==> config.mk <==
export PLATFORM = asap7
export DESIGN_NAME = shift_register_unit
export DESIGN_NICKNAME = d
export VERILOG_FILES = /design/src/rtl/shift_register_pkg.sv /design/src/rtl/shift_register_unit_shift_step.sv /design/src/rtl/shift_register_unit.sv
export SDC_FILE = /design/constraint.sdc
export NUM_CORES = 1
export LEC_CHECK = 0
export ABC_AREA = 1
export BUFFER_PORTS_ARGS = -buffer_cell BUFx2_ASAP7_75t_R
export CAP_MARGIN = 20
export CORE_MARGIN = 0.75
export CORE_UTILIZATION = 56
export CORNER = WC
export DETAILED_ROUTE_END_ITERATION = 7
export PLACE_DENSITY = 0.85
export SLEW_MARGIN = 20
export SYNTH_ARGS = -nofsm -noshare
export SYNTH_HDL_FRONTEND = slang
export SYNTH_SLANG_ARGS = --single-unit
export TNS_END_PERCENT = 10
==> constraint.sdc <==
# times in ps, capacitances in fF
create_clock -name clock -period 474 [get_ports clock]
set_input_delay 142.2 -clock clock [delete_from_list [all_inputs] [get_ports clock]]
set_output_delay 142.2 -clock clock [all_outputs]
set_load 5 [all_outputs]
==> src/rtl/shift_register_pkg.sv <==
// shift_register_pkg: operation and sequencer state encodings shared by the shift register unit
package shift_register_pkg;

    typedef enum logic [2:0] {
        OP_CLEAR = 3'd0,
        OP_LOAD  = 3'd1,
        OP_HOLD  = 3'd2,
        OP_SHL   = 3'd3,
        OP_SHR   = 3'd4,
        OP_ASR   = 3'd5,
        OP_ROL   = 3'd6,
        OP_ROR   = 3'd7
    } op_t;

    typedef enum logic [1:0] {
        ST_IDLE     = 2'd0,
        ST_SHIFTING = 2'd1,
        ST_DONE     = 2'd2
    } state_t;

endpackage

==> src/rtl/shift_register_unit_shift_step.sv <==
// shift_step: one combinational step of a register operation, shared by single-cycle and sequenced paths
module shift_step
    import shift_register_pkg::*;
#(
    parameter int WIDTH = 4
) (
    input  op_t              i_op,
    input  logic [WIDTH-1:0] i_value,
    input  logic [WIDTH-1:0] i_load,
    input  logic             i_fill,
    input  logic             i_carry,
    output logic [WIDTH-1:0] o_next,
    output logic             o_carry
);

    // next value and carry; LOAD and HOLD keep the previous carry
    always_comb begin
        o_next  = i_value;
        o_carry = i_carry;
        case (i_op)
            OP_CLEAR: begin
                o_next  = '0;
                o_carry = 1'b0;
            end
            OP_LOAD: o_next = i_load;
            OP_SHL: begin
                o_next  = {i_value[WIDTH-2:0], i_fill};
                o_carry = i_value[WIDTH-1];
            end
            OP_SHR: begin
                o_next  = {i_fill, i_value[WIDTH-1:1]};
                o_carry = i_value[0];
            end
            OP_ASR: begin
                o_next  = {i_value[WIDTH-1], i_value[WIDTH-1:1]};
                o_carry = i_value[0];
            end
            OP_ROL: begin
                o_next  = {i_value[WIDTH-2:0], i_value[WIDTH-1]};
                o_carry = i_value[WIDTH-1];
            end
            OP_ROR: begin
                o_next  = {i_value[0], i_value[WIDTH-1:1]};
                o_carry = i_value[0];
            end
            default: ;
        endcase
    end

endmodule

==> src/rtl/shift_register_unit.sv <==
// shift_register_unit: WIDTH-bit shift/rotate register with a multi-cycle shift-by-N sequencer
module shift_register_unit
    import shift_register_pkg::*;
#(
    parameter int WIDTH = 4,
    parameter int AMT_W = $clog2(WIDTH) + 1
) (
    input  logic             clock,
    input  logic             reset_n,
    input  logic [2:0]       operation,
    input  logic [WIDTH-1:0] in,
    input  logic             serial_in,
    input  logic             start,
    input  logic [AMT_W-1:0] amount,
    output logic [WIDTH-1:0] out,
    output logic             carry,
    output logic             zero,
    output logic             busy,
    output logic             done
);

    state_t           r_state;
    op_t              r_op;
    logic             r_fill;
    logic [AMT_W-1:0] r_count;
    logic [WIDTH-1:0] r_out;
    logic             r_carry;

    logic             w_seq_start;
    op_t              w_op;
    logic             w_fill;
    logic [WIDTH-1:0] w_next;
    logic             w_carry;

    // only shift/rotate codes (3..7) may start a sequence; the rest run as single-cycle ops
    assign w_seq_start = (r_state == ST_IDLE) && start && (operation >= 3'd3);
    assign w_op        = (r_state == ST_SHIFTING) ? r_op : op_t'(operation);
    assign w_fill      = (r_state == ST_SHIFTING) ? r_fill : serial_in;

    shift_step #(.WIDTH(WIDTH)) u_step (
        .i_op    (w_op),
        .i_value (r_out),
        .i_load  (in),
        .i_fill  (w_fill),
        .i_carry (r_carry),
        .o_next  (w_next),
        .o_carry (w_carry)
    );

    // register update and sequencer: latch op/fill/count on start, step once per cycle while shifting
    always_ff @(posedge clock or negedge reset_n) begin
        if (!reset_n) begin
            r_state <= ST_IDLE;
            r_op    <= OP_CLEAR;
            r_fill  <= 1'b0;
            r_count <= '0;
            r_out   <= '0;
            r_carry <= 1'b0;
        end else begin
            case (r_state)
                ST_IDLE: begin
                    if (w_seq_start) begin
                        r_op    <= op_t'(operation);
                        r_fill  <= serial_in;
                        r_count <= amount;
                        r_state <= (amount == '0) ? ST_DONE : ST_SHIFTING;
                    end else begin
                        r_out   <= w_next;
                        r_carry <= w_carry;
                    end
                end
                ST_SHIFTING: begin
                    r_out   <= w_next;
                    r_carry <= w_carry;
                    r_count <= r_count - 1'b1;
                    if (r_count == AMT_W'(1)) r_state <= ST_DONE;
                end
                default: r_state <= ST_IDLE;
            endcase
        end
    end

    assign out   = r_out;
    assign carry = r_carry;
    assign zero  = (r_out == '0);
    assign busy  = (r_state == ST_SHIFTING);
    assign done  = (r_state == ST_DONE);

endmodule
==> results of run 1 <==
==> cell type report <==
cell class,count,area (µm²)
Inverter,16,0.919
Fill cell,164,8.27
Tie cell,14,0.612
Clock buffer,4,0.394
Multi-Input combinational cell,102,10.3
Sequential cell,14,5.31
Tap cell,40,1.17
Timing Repair Buffer,39,3.05
==> flip-flops by register name, indices dropped and copies added, names as in the netlist <==
| signal | count |
|---|---|
| r_op | 3 |
| carry | 1 |
| r_fill | 1 |
| r_count | 3 |
| out | 4 |
| r_state | 2 |
==> per-layer routing <==
metal  share of wire [%]  up-vias  wire length, µm  global-route usage (%)
M1                     -      534                -                       -
M2                    35      715              115                    17.4
M3                    52       93              170                    17.7
M4                   9.8       16               32                    2.02
M5                   2.7        0                9                    2.35
M6                     0        0                0                       0
M7                     0        -                0                       0
==> critical path, stage by stage, from the launching register on <==
cell and delay [ps]:
DFFASRHQNx1_ASAP7_75t_R 99, BUFx6f_ASAP7_75t_R 40, INVx11_ASAP7_75t_R 15, NAND2x2_ASAP7_75t_R 16, BUFx3_ASAP7_75t_R 43, OAI21x1_ASAP7_75t_R 39, NOR2x1_ASAP7_75t_R 31, AOI21x1_ASAP7_75t_R 70
NOR2x1_ASAP7_75t_R 45, AOI21x1_ASAP7_75t_R 24
==> worst paths after layout <==
kind / to / slack (ps)
worst min-delay path: carry / 80
min in group clock: carry / 99
worst max register to register: out[2] / 22
worst max-delay path: out[2] / 22
worst min register to register: carry / 99
max in group asynchronous: r_count[1] / 364
==> metrics by stage <==
step	worst slack (ps)	instances	hold WS [ps]	util, %	total power [mW]
5_1_grt	4.70	229	77.6	72.5	0.316
3_5_place_dp	4.45	214	99.4	68.1	0.267
6_report	21.7	229	80.2	72.5	0.304
3_3_place_gp	18.4	214	94.7	68.1	0.262
2_1_floorplan	55.8	151	91.3	-	0.245
4_1_cts	11.3	221	79.6	70.2	0.291
==> timing repair <==
action / in CTS / in global routing
pin swaps: 1 / 4
endpoints found under the setup margin: 1 / 5
setup buffers: 3 / 8
resized for setup: 0 / 0
==> power by group through the flow <==
stage | registers, mW | clock network, mW | logic, mW
final | 0.0641 | 0.0196 | 0.220
after global routing | 0.0654 | 0.0207 | 0.229
after CTS | 0.0649 | 0.0198 | 0.206
after detailed placement | 0.0670 | 0 | 0.200
after global placement | 0.0665 | 0 | 0.196
after floorplan | 0.0639 | 0 | 0.181
==> placed cells by master, fill, tap and decap left out <==
cell / count
AND2x2_ASAP7_75t_R: 6
AND3x1_ASAP7_75t_R: 1
AND4x1_ASAP7_75t_R: 1
AO21x1_ASAP7_75t_R: 8
AOI21x1_ASAP7_75t_R: 12
AOI22x1_ASAP7_75t_R: 1
BUFx2_ASAP7_75t_R: 36
BUFx3_ASAP7_75t_R: 4
BUFx6f_ASAP7_75t_R: 2
BUFx8_ASAP7_75t_R: 1
DFFASRHQNx1_ASAP7_75t_R: 14
INVx1_ASAP7_75t_R: 11
INVx11_ASAP7_75t_R: 1
INVx2_ASAP7_75t_R: 3
INVx3_ASAP7_75t_R: 1
NAND2x1_ASAP7_75t_R: 20
NAND2x2_ASAP7_75t_R: 1
NAND3x1_ASAP7_75t_R: 1
NOR2x1_ASAP7_75t_R: 21
NOR3x1_ASAP7_75t_R: 2
OA211x2_ASAP7_75t_R: 1
OA21x2_ASAP7_75t_R: 3
OAI21x1_ASAP7_75t_R: 19
OR2x2_ASAP7_75t_R: 1
OR3x1_ASAP7_75t_R: 3
TIEHIx1_ASAP7_75t_R: 14
XNOR2x2_ASAP7_75t_R: 1
==> cells by family after synthesis <==
| family | Yosys count | share of synthesized area (%) |
|---|---|---|
| other | 1 | 0.251 |
| buffers and inverters | 21 | 9.97 |
| xor gates and xnor gates | 1 | 0.921 |
| and+or+nand+nor | 57 | 30.3 |
| DFF | 14 | 30.5 |
| AOI/OAI and AO/OA | 44 | 28.1 |
==> results.md, run 1 <==
Outcome:
- The flow ran to the end, and the final reports show no timing, DRC or antenna violations.

Timing:
- The count of final setup violators is 0.
- The worst-case clock skew is approximately 4.3 ps.
- The worst path in the final design needs a cycle of around 450 ps, including I/O delays and setup.
- The worst path uses 95.4% of the clock period.
- The sum of negative setup slack is 0 ps.
- For the pin with the worst max-slew slack, the measured transition is 129 ps.
- The worst pin sits at a relative slew slack of 59.6%.
- The highest attainable clock frequency is 2210 MHz.
- The number of hold violations in the final report was 0.
- Setup repair after global routing left no endpoint under its margin.
- The number of pins with negative max-slew slack in the final report is 0.

Setup path:
- Tracing the worst setup path back leads to its startpoint at r_state[0].
- Data on the critical path is required at its endpoint by 508 ps.
- The category of the most critical setup path is reg -> reg.
- The top fanout value on the critical path is 8.
- The kind of end point of the critical path is a register.
- At the worst endpoint, the arrival time is 487 ps.
- The worst register-to-register path begins at r_state[0].
- The number of cells on the worst reg-to-reg path is 9.
- The element type at the critical path start is a register.

Clocking:
- The H-tree depth is 1.
- The CTS buffer count is 3.
- The clock sink total is 14.
- The clock edge transition at the registers on the reported setup and hold paths is 41 ps.
- TritonCTS built the clock tree.
- The clock insertion delay at the later pin of the skew report is ~62 ps.
- The clock root buffer is BUFx2_ASAP7_75t_R.
- Hold repair after CTS inserted 0 buffers.
- No sink is reached through more buffers than the 2 on the longest clock path.

Power and ir drop:
- The worst-case IR drop observed on VDD is ~9.1 mV.
- The power per unit of standard cell area is ~14000 nW/µm².
- The static power due to leakage is 203 nW.
- The combinational power share is about 72%.
- The net switching power of the design is 0.155 mW.
- Cell internal power was estimated by the tool at ~0.15 mW.
- The fraction of power spent switching nets is roughly half.
- Per report_power, the clock group accounts for 6.5% of the total.
- In this run, flip-flops and latches consume 21.1% of the power.

Synthesis:
- The number of synthesized register bits is 14.
- Of all cell types, the one taking the most synthesized area is DFFASRHQNx1_ASAP7_75t_R.
- Counting instances in the post-synthesis netlist gives the leading cell types as 21 x NOR2x1_ASAP7_75t_R, 20 x NAND2x1_ASAP7_75t_R, 19 x OAI21x1_ASAP7_75t_R.
- The synthesized netlist occupies a cell area of 17.4 µm².
- After synthesis, the largest area contributor takes up around 30% of total cell area.
- The number of distinct library cells after synthesis is 26.
- After synthesis, the mean cell area works out to 0.126 µm².
- The portion of the post-synthesis area used by sequential elements is 30.5%.
- NOR2x1_ASAP7_75t_R is the most common cell in the netlist.
- The number of warning messages in the yosys log is 1.
- The proportion of register bits with asynchronous set or reset after synthesis is 100%.
- The number of standard cells after synthesis is around 140.
- Among all flip-flop cells after synthesis, the most frequent one is DFFASRHQNx1_ASAP7_75t_R.
- By area the synthesized netlist is led by DFFASRHQNx1_ASAP7_75t_R 30%, OAI21x1_ASAP7_75t_R 13%, NOR2x1_ASAP7_75t_R 11%, NAND2x1_ASAP7_75t_R 10%, AOI21x1_ASAP7_75t_R 8.0%.

Routing:
- The number of DRC violations after detailed routing is 0.
- The routed wire length is 328 µm.
- The post-detailed-route via-to-cell ratio is 5.93.
- The initial detailed-routing violation count is 6.
- The length of the first detailed-routing pass in iterations is 2.
- The routed layout has approximately 1400 vias.
- The wire length per cell is approximately 1.4 µm.
- Once detail routing completed, the nets flagged for antenna violations numbered 0.

Final layout:
- The fraction of layout cells with a size suffix above 1 is 32.3%.
- The repair_antennas step left the layout with diodes totalling 0.
- The relative area change from synthesis to final layout is 25.0%.
- The final net count is approximately 200.
- The finished cells cover about 22 µm².

Place:
- The count of buffers added on input and output ports is 21.
- Routability-driven placement finished with a final weighted congestion of slightly above 0.5.
- The post-place instance area is ~20 µm².
- The wire-length estimate of the detail-placed layout is roughly 260 µm.

Floorplanning:
- For this configuration, the core starts out at a cell density of between 50% and 60%.
- The full die area is 50.1 µm².
- The die is 7.08 µm wide.
- Measured along the y axis, the die boundary spans 7.08 µm.
- The I/O pin count is 22.
- The floorplan core area is around 30 µm².
- After floorplanning, the core was divided into 20 placement rows.

Global routing:
- For this run, the total global-route usage over all layers was measured as under 10%.
- Entering global routing, the biggest net connects 15 pins.
- The first global-routing pass estimated 523 µm of wire.
- The total congestion overflow after global routing is 0.
- The number of global-route vias before repair is ~1300.

Run:
- The reported max-cap violation count is 0.

Worst hold path:
- The type of the worst min-delay path is in -> async.
Power figures use the tool's default switching activity.
==> run 2: changes to the inputs <==
- CELL_PAD_IN_SITES_DETAIL_PLACEMENT: unset -> 0
- CELL_PAD_IN_SITES_GLOBAL_PLACEMENT: unset -> 1
- CORE_ASPECT_RATIO: unset -> 2
- CORE_UTILIZATION: 56 -> 40
- HOLD_SLACK_MARGIN: unset -> 2.0
- PLACE_DENSITY: 0.85 -> 0.82
- clock period: 474 -> 365 ps (I/O delays scaled with it)
==> run 2 against run 1 <==
The run now ends with negative setup slack unresolved; sequential cell count is the same; global-route usage shrank 0.78 points; clock power shrank 7%; register-to-register slack lost 80 ps; routed wire length grew 7.6%; worst hold slack lost 34 ps; worst setup slack lost 80 ps; via count grew 1.4%; clock skew grew 2.0 ps; first-iteration DRC count shrank 17%; sequential share of layout area shrank 2.8 points; critical path depth is the same; critical path type unchanged.
==> results.md, run 2 (synthesized netlist as in run 1, its figures left out) <==
Outcome:
- The run finished, with violations left.
- The final reports fail on negative setup slack.

Clocking:
- The root buffer cell chosen for the clock tree is BUFx2_ASAP7_75t_R.
- The clock edge transition at the registers on the reported setup and hold paths is 42 ps.
- Counting along the longest clock path gives a buffer depth of 2.
- In this run the number of H-tree levels came out at 1.
- Hold repair after CTS inserted 0 buffers.
- Clock tree synthesis found a total of 14 sinks.
- The CTS tree is built.
- The CTS buffer count is 3.
- The clock reaches the later pin of the worst-skew pair after between 60 and 70 ps.

Global routing:
- The first global-routing pass estimated 597 µm of wire.
- After global routing the overflow that remains totals 0.
- The number of global-route vias before repair is 1519.
- In the global route stage, M3 resource usage came out at between 10% and 20%.
- For this run, the total global-route usage over all layers was measured as 7.36%.
- The most congested layer reported by global routing is M3.
- The M4 track demand over resource is 1.41%.
- The largest net degree at the start of global routing is 15.
- The global-route M2 utilization is 11.3%.

Run:
- The reported max-cap violation count is 0.

Final layout:
- Of the cells placed in the final design, the portion with a size suffix greater than 1 is between 30% and 40%.
- The number of fill cells is between 200 and 250.
- Cells fill 57.7% of the core in the end.
- 0 antenna diodes ended up in the layout.
- The final net count is 223.
- The leading cell type in the layout, fill and taps excluded is BUFx2_ASAP7_75t_R.
- The top cell types in the final layout, fill and taps aside, are 43 x BUFx2_ASAP7_75t_R, 21 x NOR2x1_ASAP7_75t_R, 19 x OAI21x1_ASAP7_75t_R, 19 x NAND2x1_ASAP7_75t_R.
- The relative area change from synthesis to final layout is 41.3%.
- The register with the most flip-flops in the layout has 4 of them.

Worst hold path:
- The type of the worst min-delay path is in -> async.

Timing:
- Setup repair after global routing could not meet its margin everywhere.
- Between clock sinks in the finished design, the worst skew comes to 6.32 ps.
- The number of pins with negative max-slew slack in the final report is 0.
- The final critical delay including setup and external delays is 424 ps.
- The worst pin sits at a relative slew slack of 61.2%.
- The count of final setup violators is 10.
- At the pin with the least slew margin, the transition time is 124 ps.
- The worst hold-check slack is 46.5 ps.
- The number of hold violations in the final report was 0.
- Dividing the final minimum period by the clock period gives 116%.
- The highest attainable clock frequency is between 2000 and 2500 MHz.
- The smallest setup slack after layout is -58.7 ps.

Power and ir drop:
- The worst ir drop on vdd is 6.16 mV.
- The net switching power of the design is 0.211 mW.
- The cell internal power dissipation is about 0.22 mW.
- The final total power is 0.433 mW.
- The fraction of power spent switching nets is 48.9%.
- The static power due to leakage is 243 nW.
- The share of total power dissipated in sequential elements is a little under a fifth.
- The combinational power share is 76.6%.
- The clock network is responsible for around 4.2% of the overall power.
- The power per unit of standard cell area is approximately 18000 nW/µm².

Floorplanning:
- The I/O pin count is 22.
- The die covers 66.7 µm².
- The effective utilization at floorplan is 40.8%.
- The floorplan has 34 rows.
- The die extent in x is 6.16 µm.
- The region available for standard cell placement spans 42.6 µm².
- The die height is 10.8 µm.

Setup path:
- Data on the critical path arrives at its endpoint at between 400 and 500 ps.
- The standard cell with the maximum stage delay on the critical path is DFFASRHQNx1_ASAP7_75t_R.
- The worst register-to-register path has a depth of 9.
- The required time of the critical path is 401 ps.
- The kind of end point of the critical path is a register.
- The startpoint of the most critical setup path is r_state[0].
- The element type at the critical path start is a register.
- The worst register-to-register path begins at r_state[0].
- The top fanout value on the critical path is 8.
- The category of the most critical setup path is reg -> reg.
- The delay contributed by the slowest stage of the critical path is between 90 and 100 ps.
- Traced cell by cell, the critical path runs through BUFx6f > INVx11 > NAND2x2 > BUFx6f > OAI21x1 > NOR2x1 > AOI21x1 > NOR2x1 > AOI21x1.

Routing:
- The wire length per cell is 1.28 µm.
- The length of the first detailed-routing pass in iterations is 3.
- The count of vias placed by the detailed router is 1377.
- For this run, design rule violations remaining after detail routing come to 0.
- The post-detailed-route via-to-cell ratio is 5.01.
- The routed wire length is about 350 µm.
- Once detail routing completed, the nets flagged for antenna violations numbered 0.
- The first routing iteration left 5 violations.

Place:
- During placement, the flow inserted port buffers numbering 21.
- The weighted congestion at the end of routability-driven global placement is 0.539.
- Prior to clock tree synthesis, the placed netlist has a worst setup slack of -55.7 ps.
- Detailed placement ended at an HPWL of ~300 µm.
[run 2: cell types whose count changed in the layout (fill, tap and decap cells not counted), sizes merged]
cell / delta
BUF: +18
[run 2: final cells by class]
type / count / area, µm² / share of cell area [%]
tap: 68 / 1.98 / 8.06
tie: 14 / 0.612 / 2.49
inverter: 16 / 0.962 / 3.91
clock buffer: 3 / 0.219 / 0.889
sequential: 14 / 5.31 / 21.6
timing repair buffer: 58 / 5.13 / 20.9
multi-input combinational: 102 / 10.4 / 42.2
[run 2: power groups by stage]
stage | sequential, mW | combinational [mW] | clock, mW
6_report | 0.0832 | 0.331 | 0.0183
5_1_grt | 0.0846 | 0.346 | 0.0196
4_1_cts | 0.0833 | 0.325 | 0.0183
3_5_place_dp | 0.0859 | 0.304 | 0
3_3_place_gp | 0.0858 | 0.299 | 0
2_1_floorplan | 0.0825 | 0.236 | 0
[run 2: per-layer routing]
layer  vias to the layer above  wire length [µm]
M7                           -                 0
M2                         738               100
M3                          60               223
M6                           0                 0
M4                           8                21
M5                           0                 8
M1                         571                 -
[run 2: critical path: cells and delay by family (launching register included)]
kind | cells | cell delay, ps
AO/OA/AOI/OAI | 3 | 122
flip-flops | 1 | 98
AND/OR/NAND/NOR | 3 | 89
buffers and inverters | 3 | 84
[run 2: worst paths after layout]
kind | end | slack [ps]
worst min register to register | carry | 97
max in group asynchronous | r_count[1] | 286
worst max-delay path | out[0] | -59
worst min-delay path | out[1] | 47
min in group clock | r_fill | 73
worst max register to register | out[0] | -59
[run 2: metrics by stage]
step                      instances  TNS, ps  instance area [µm²]
after floorplan                 151     -214                 18.0
after global placement          266     -280                 23.4
after detailed placement        266     -331                 23.4
after CTS                       273     -409                 24.3
after global routing            275     -543                 24.6
final                           275     -408                 24.6
[run 2: timing repair]
item                       4_1_cts  5_1_grt
setup buffers                    4        2
gates resized for setup         15        5
pin swaps                        1        5
hold endpoints to repair         0        0
setup endpoints to repair       16       14
==> run 3: changes to the inputs <==
- PLACE_DENSITY: 0.82 -> 0.84
==> run 3 against run 2 <==
The flow still finishes with violations (negative setup slack); non-clock buffer count is 1 higher; highest routed layer unchanged; critical path type unchanged; cell count is 0.73% higher; register-to-register slack better by 5 ps; global-route usage is 0.054 points higher; core utilization is 1.1 points higher; critical path depth is 2 higher.
==> results.md, run 3 (synthesized netlist as in run 1, its figures left out) <==
Outcome:
- The flow ran to the end, but the final reports show violations.
- The final reports fail on negative setup slack.

Clocking:
- In this run the number of H-tree levels came out at 1.
- The maximum root-to-sink buffer count is 2.
- TritonCTS built the clock tree.
- Counting every sink on the clock net gives 14.
- The cell sitting at the root of the clock tree is a BUFx2_ASAP7_75t_R.
- After clock tree synthesis, the clock-pin slew on the worst setup and hold paths is about 46 ps.
- The number of clock buffers added by TritonCTS is 3.
- Hold repair after CTS inserted 0 buffers.
- The clock insertion delay at the later pin of the skew report is 65 ps.

Timing:
- The sum of negative setup slack is -383 ps.
- The highest attainable clock frequency is between 2000 and 2500 MHz.
- In the post-route analysis, the smallest setup slack over all paths is -53.3 ps.
- The number of hold violations in the final report is 0.
- For the pin with the worst max-slew slack, the measured transition is around 130 ps.
- The relative max-transition margin is 60.1%.
- Setup repair after global routing could not meet its margin everywhere.
- The final cycle utilization of the critical path is 115%.
- Setup violations remaining at the end of the flow were counted as 13.
- On the final layout, the worst clock skew is 4.97 ps.
- The number of pins with negative max-slew slack in the final report is 0.
- The final critical delay including setup and external delays is around 420 ps.

Place:
- Prior to clock tree synthesis, the placed netlist has a worst setup slack of -47.5 ps.
- Routability-driven placement finished with a final weighted congestion of about 0.53.
- The cell count after placement is 266.
- Port buffering added 21 buffers.
- The half-perimeter wire length of the detailed placement result is approximately 300 µm.

Final layout:
- Summing all multi-input logic gate instances after layout gives between 10 and 15 µm².
- In the final layout, the share of cells above drive strength 1 is 40.2%.
- After filler insertion, the fill cell instance count of the layout stands at 261.
- Once layout is complete, the utilization of the core stands at 58.8%.
- The sequential cell area is 5.31 µm².
- The register with the most flip-flops in the layout has 4 of them.
- Leaving out fill and tap cells, the most frequent cells in the layout are 38 x BUFx2_ASAP7_75t_R, 21 x NOR2x1_ASAP7_75t_R, 19 x OAI21x1_ASAP7_75t_R, 19 x NAND2x1_ASAP7_75t_R.
- The area growth from synthesis to layout is 44.0%.
- The leading cell type in the layout, fill and taps excluded is BUFx2_ASAP7_75t_R.
- The number of antenna diodes in the final layout is 0.
- The net count of the finished layout is 224.
- Once layout is complete, the cells apart from fillers number 277.

Worst hold path:
- The type of the worst min-delay path is in -> async.

Floorplanning:
- The die is 6.16 µm wide.
- The floorplan step defined a die boundary enclosing 66.7 µm².
- In this run the core area contains 34 standard-cell rows.
- The die is 10.8 µm tall.
- After floorplanning, the core was sized to cover 42.6 µm².
- Once the floorplan was initialized, standard cells occupied 40.8% of the core.
- The I/O pin count is 22.

Power and ir drop:
- The power per unit of standard cell area is 18000 nW/µm².
- The worst ir drop on vdd is 5.98 mV.
- The static power due to leakage is 255 nW.
- The final total power is roughly 0.45 mW.

Routing:
- The count of vias placed by the detailed router is 1400.
- The post-detailed-route via-to-cell ratio is 5.05.
- After detailed routing, the average wire length per cell comes to 1.29 µm.
- The routed design uses between 200 and 250 µm of M3 wire.
- After detailed routing, the number of remaining DRC violations is 0.
- The highest metal layer carrying signal wires in the routed design is M5.
- For this run, the detailed router's first-pass iteration total came to 2.
- The wire length on M2 is 108 µm.
- The wire length on M4 is around 20 µm.
- The routed wire length is 358 µm.
- In this run the remaining antenna-violating nets after routing total 0.
- The initial detailed-routing violation count is 8.

Setup path:
- In this run the worst path has a maximum fanout of 6.
- The kind of end point of the critical path is a register.
- Tracing the worst setup path back leads to its startpoint at r_state[0].
- The startpoint identified for the worst register-to-register timing path is r_state[0].
- The arrival time of the worst setup path is between 400 and 500 ps.
- The worst setup path is of the reg -> reg kind.
- The worst setup path is launched from a register.
- STA puts the critical path data required time at 403 ps.

Global routing:
- The largest net degree at the start of global routing is 15.
- The number of global-route vias before repair was 1483.
- The first-pass GRT wire length is about 600 µm.
- In the global route stage, overall resource usage came out at 7.42%.
- For this run the aggregate overflow at the end of global routing stands at 0.

Run:
- The tool flagged a number of max-cap violations equal to 0.
==> run 3: worst paths after layout <==
kind / end / slack [ps] / cells after the start
setup / recovery: out[3] / -53 / 11
min in group clock: r_fill / 71 / 2
hold reg to reg: r_count[2] / 99 / 1
hold / removal: out[1] / 43 / 1
max in group asynchronous: r_op[0] / 290 / 1
setup reg to reg: out[3] / -53 / 11
==> run 3: power breakdown <==
| part | internal (mW) | switching [mW] |
|---|---|---|
| Clock | 0.0138 | 0.0131 |
| Combinational | 0.158 | 0.182 |
| Sequential | 0.0645 | 0.0190 |
==> run 3: critical path, stage by stage, from the launching register on <==
cell	delay, ps
DFFASRHQNx1_ASAP7_75t_R	100
BUFx6f_ASAP7_75t_R	40
INVx11_ASAP7_75t_R	13
NAND2x2_ASAP7_75t_R	15
BUFx6f_ASAP7_75t_R	32
BUFx6f_ASAP7_75t_R	26
OAI21x1_ASAP7_75t_R	31
AOI21x1_ASAP7_75t_R	32
BUFx6f_ASAP7_75t_R	36
NOR3x1_ASAP7_75t_R	22
NOR2x1_ASAP7_75t_R	23
AOI21x1_ASAP7_75t_R	18
==> run 3: metal layers <==
| metal | up-vias | GRT usage [%] |
|---|---|---|
| M1 | 574 | - |
| M3 | 55 | 17.8 |
| M2 | 757 | 12.8 |
| M5 | 0 | 3.29 |
| M6 | 0 | 0 |
| M4 | 14 | 1.34 |
| M7 | - | 0 |
==> run 3: area by class of cell <==
type	count	area share, %
Multi-Input combinational cell	102	41.4
Timing Repair Buffer	59	21.6
Sequential cell	14	21.2
Tap cell	68	7.91
Inverter	16	3.95
Tie cell	14	2.44
Clock buffer	4	1.57
==> run 3: timing repair <==
item | CTS | global route
pin swaps | 7 | 9
setup buffers | 4 | 3
hold endpoints to repair | 0 | 0
gates cloned | 0 | 0
endpoints found under the setup margin | 19 | 16
gates resized for setup | 25 | 6
==> run 3: per-stage QoR <==
stage / hold WS [ps] / area [µm²]
final: 43.4 / 25.1
after global routing: 45.8 / 25.1
after CTS: 47.4 / 24.7
after detailed placement: 97.4 / 23.4
after global placement: 95.6 / 23.4
after floorplan: 81.3 / 18.0
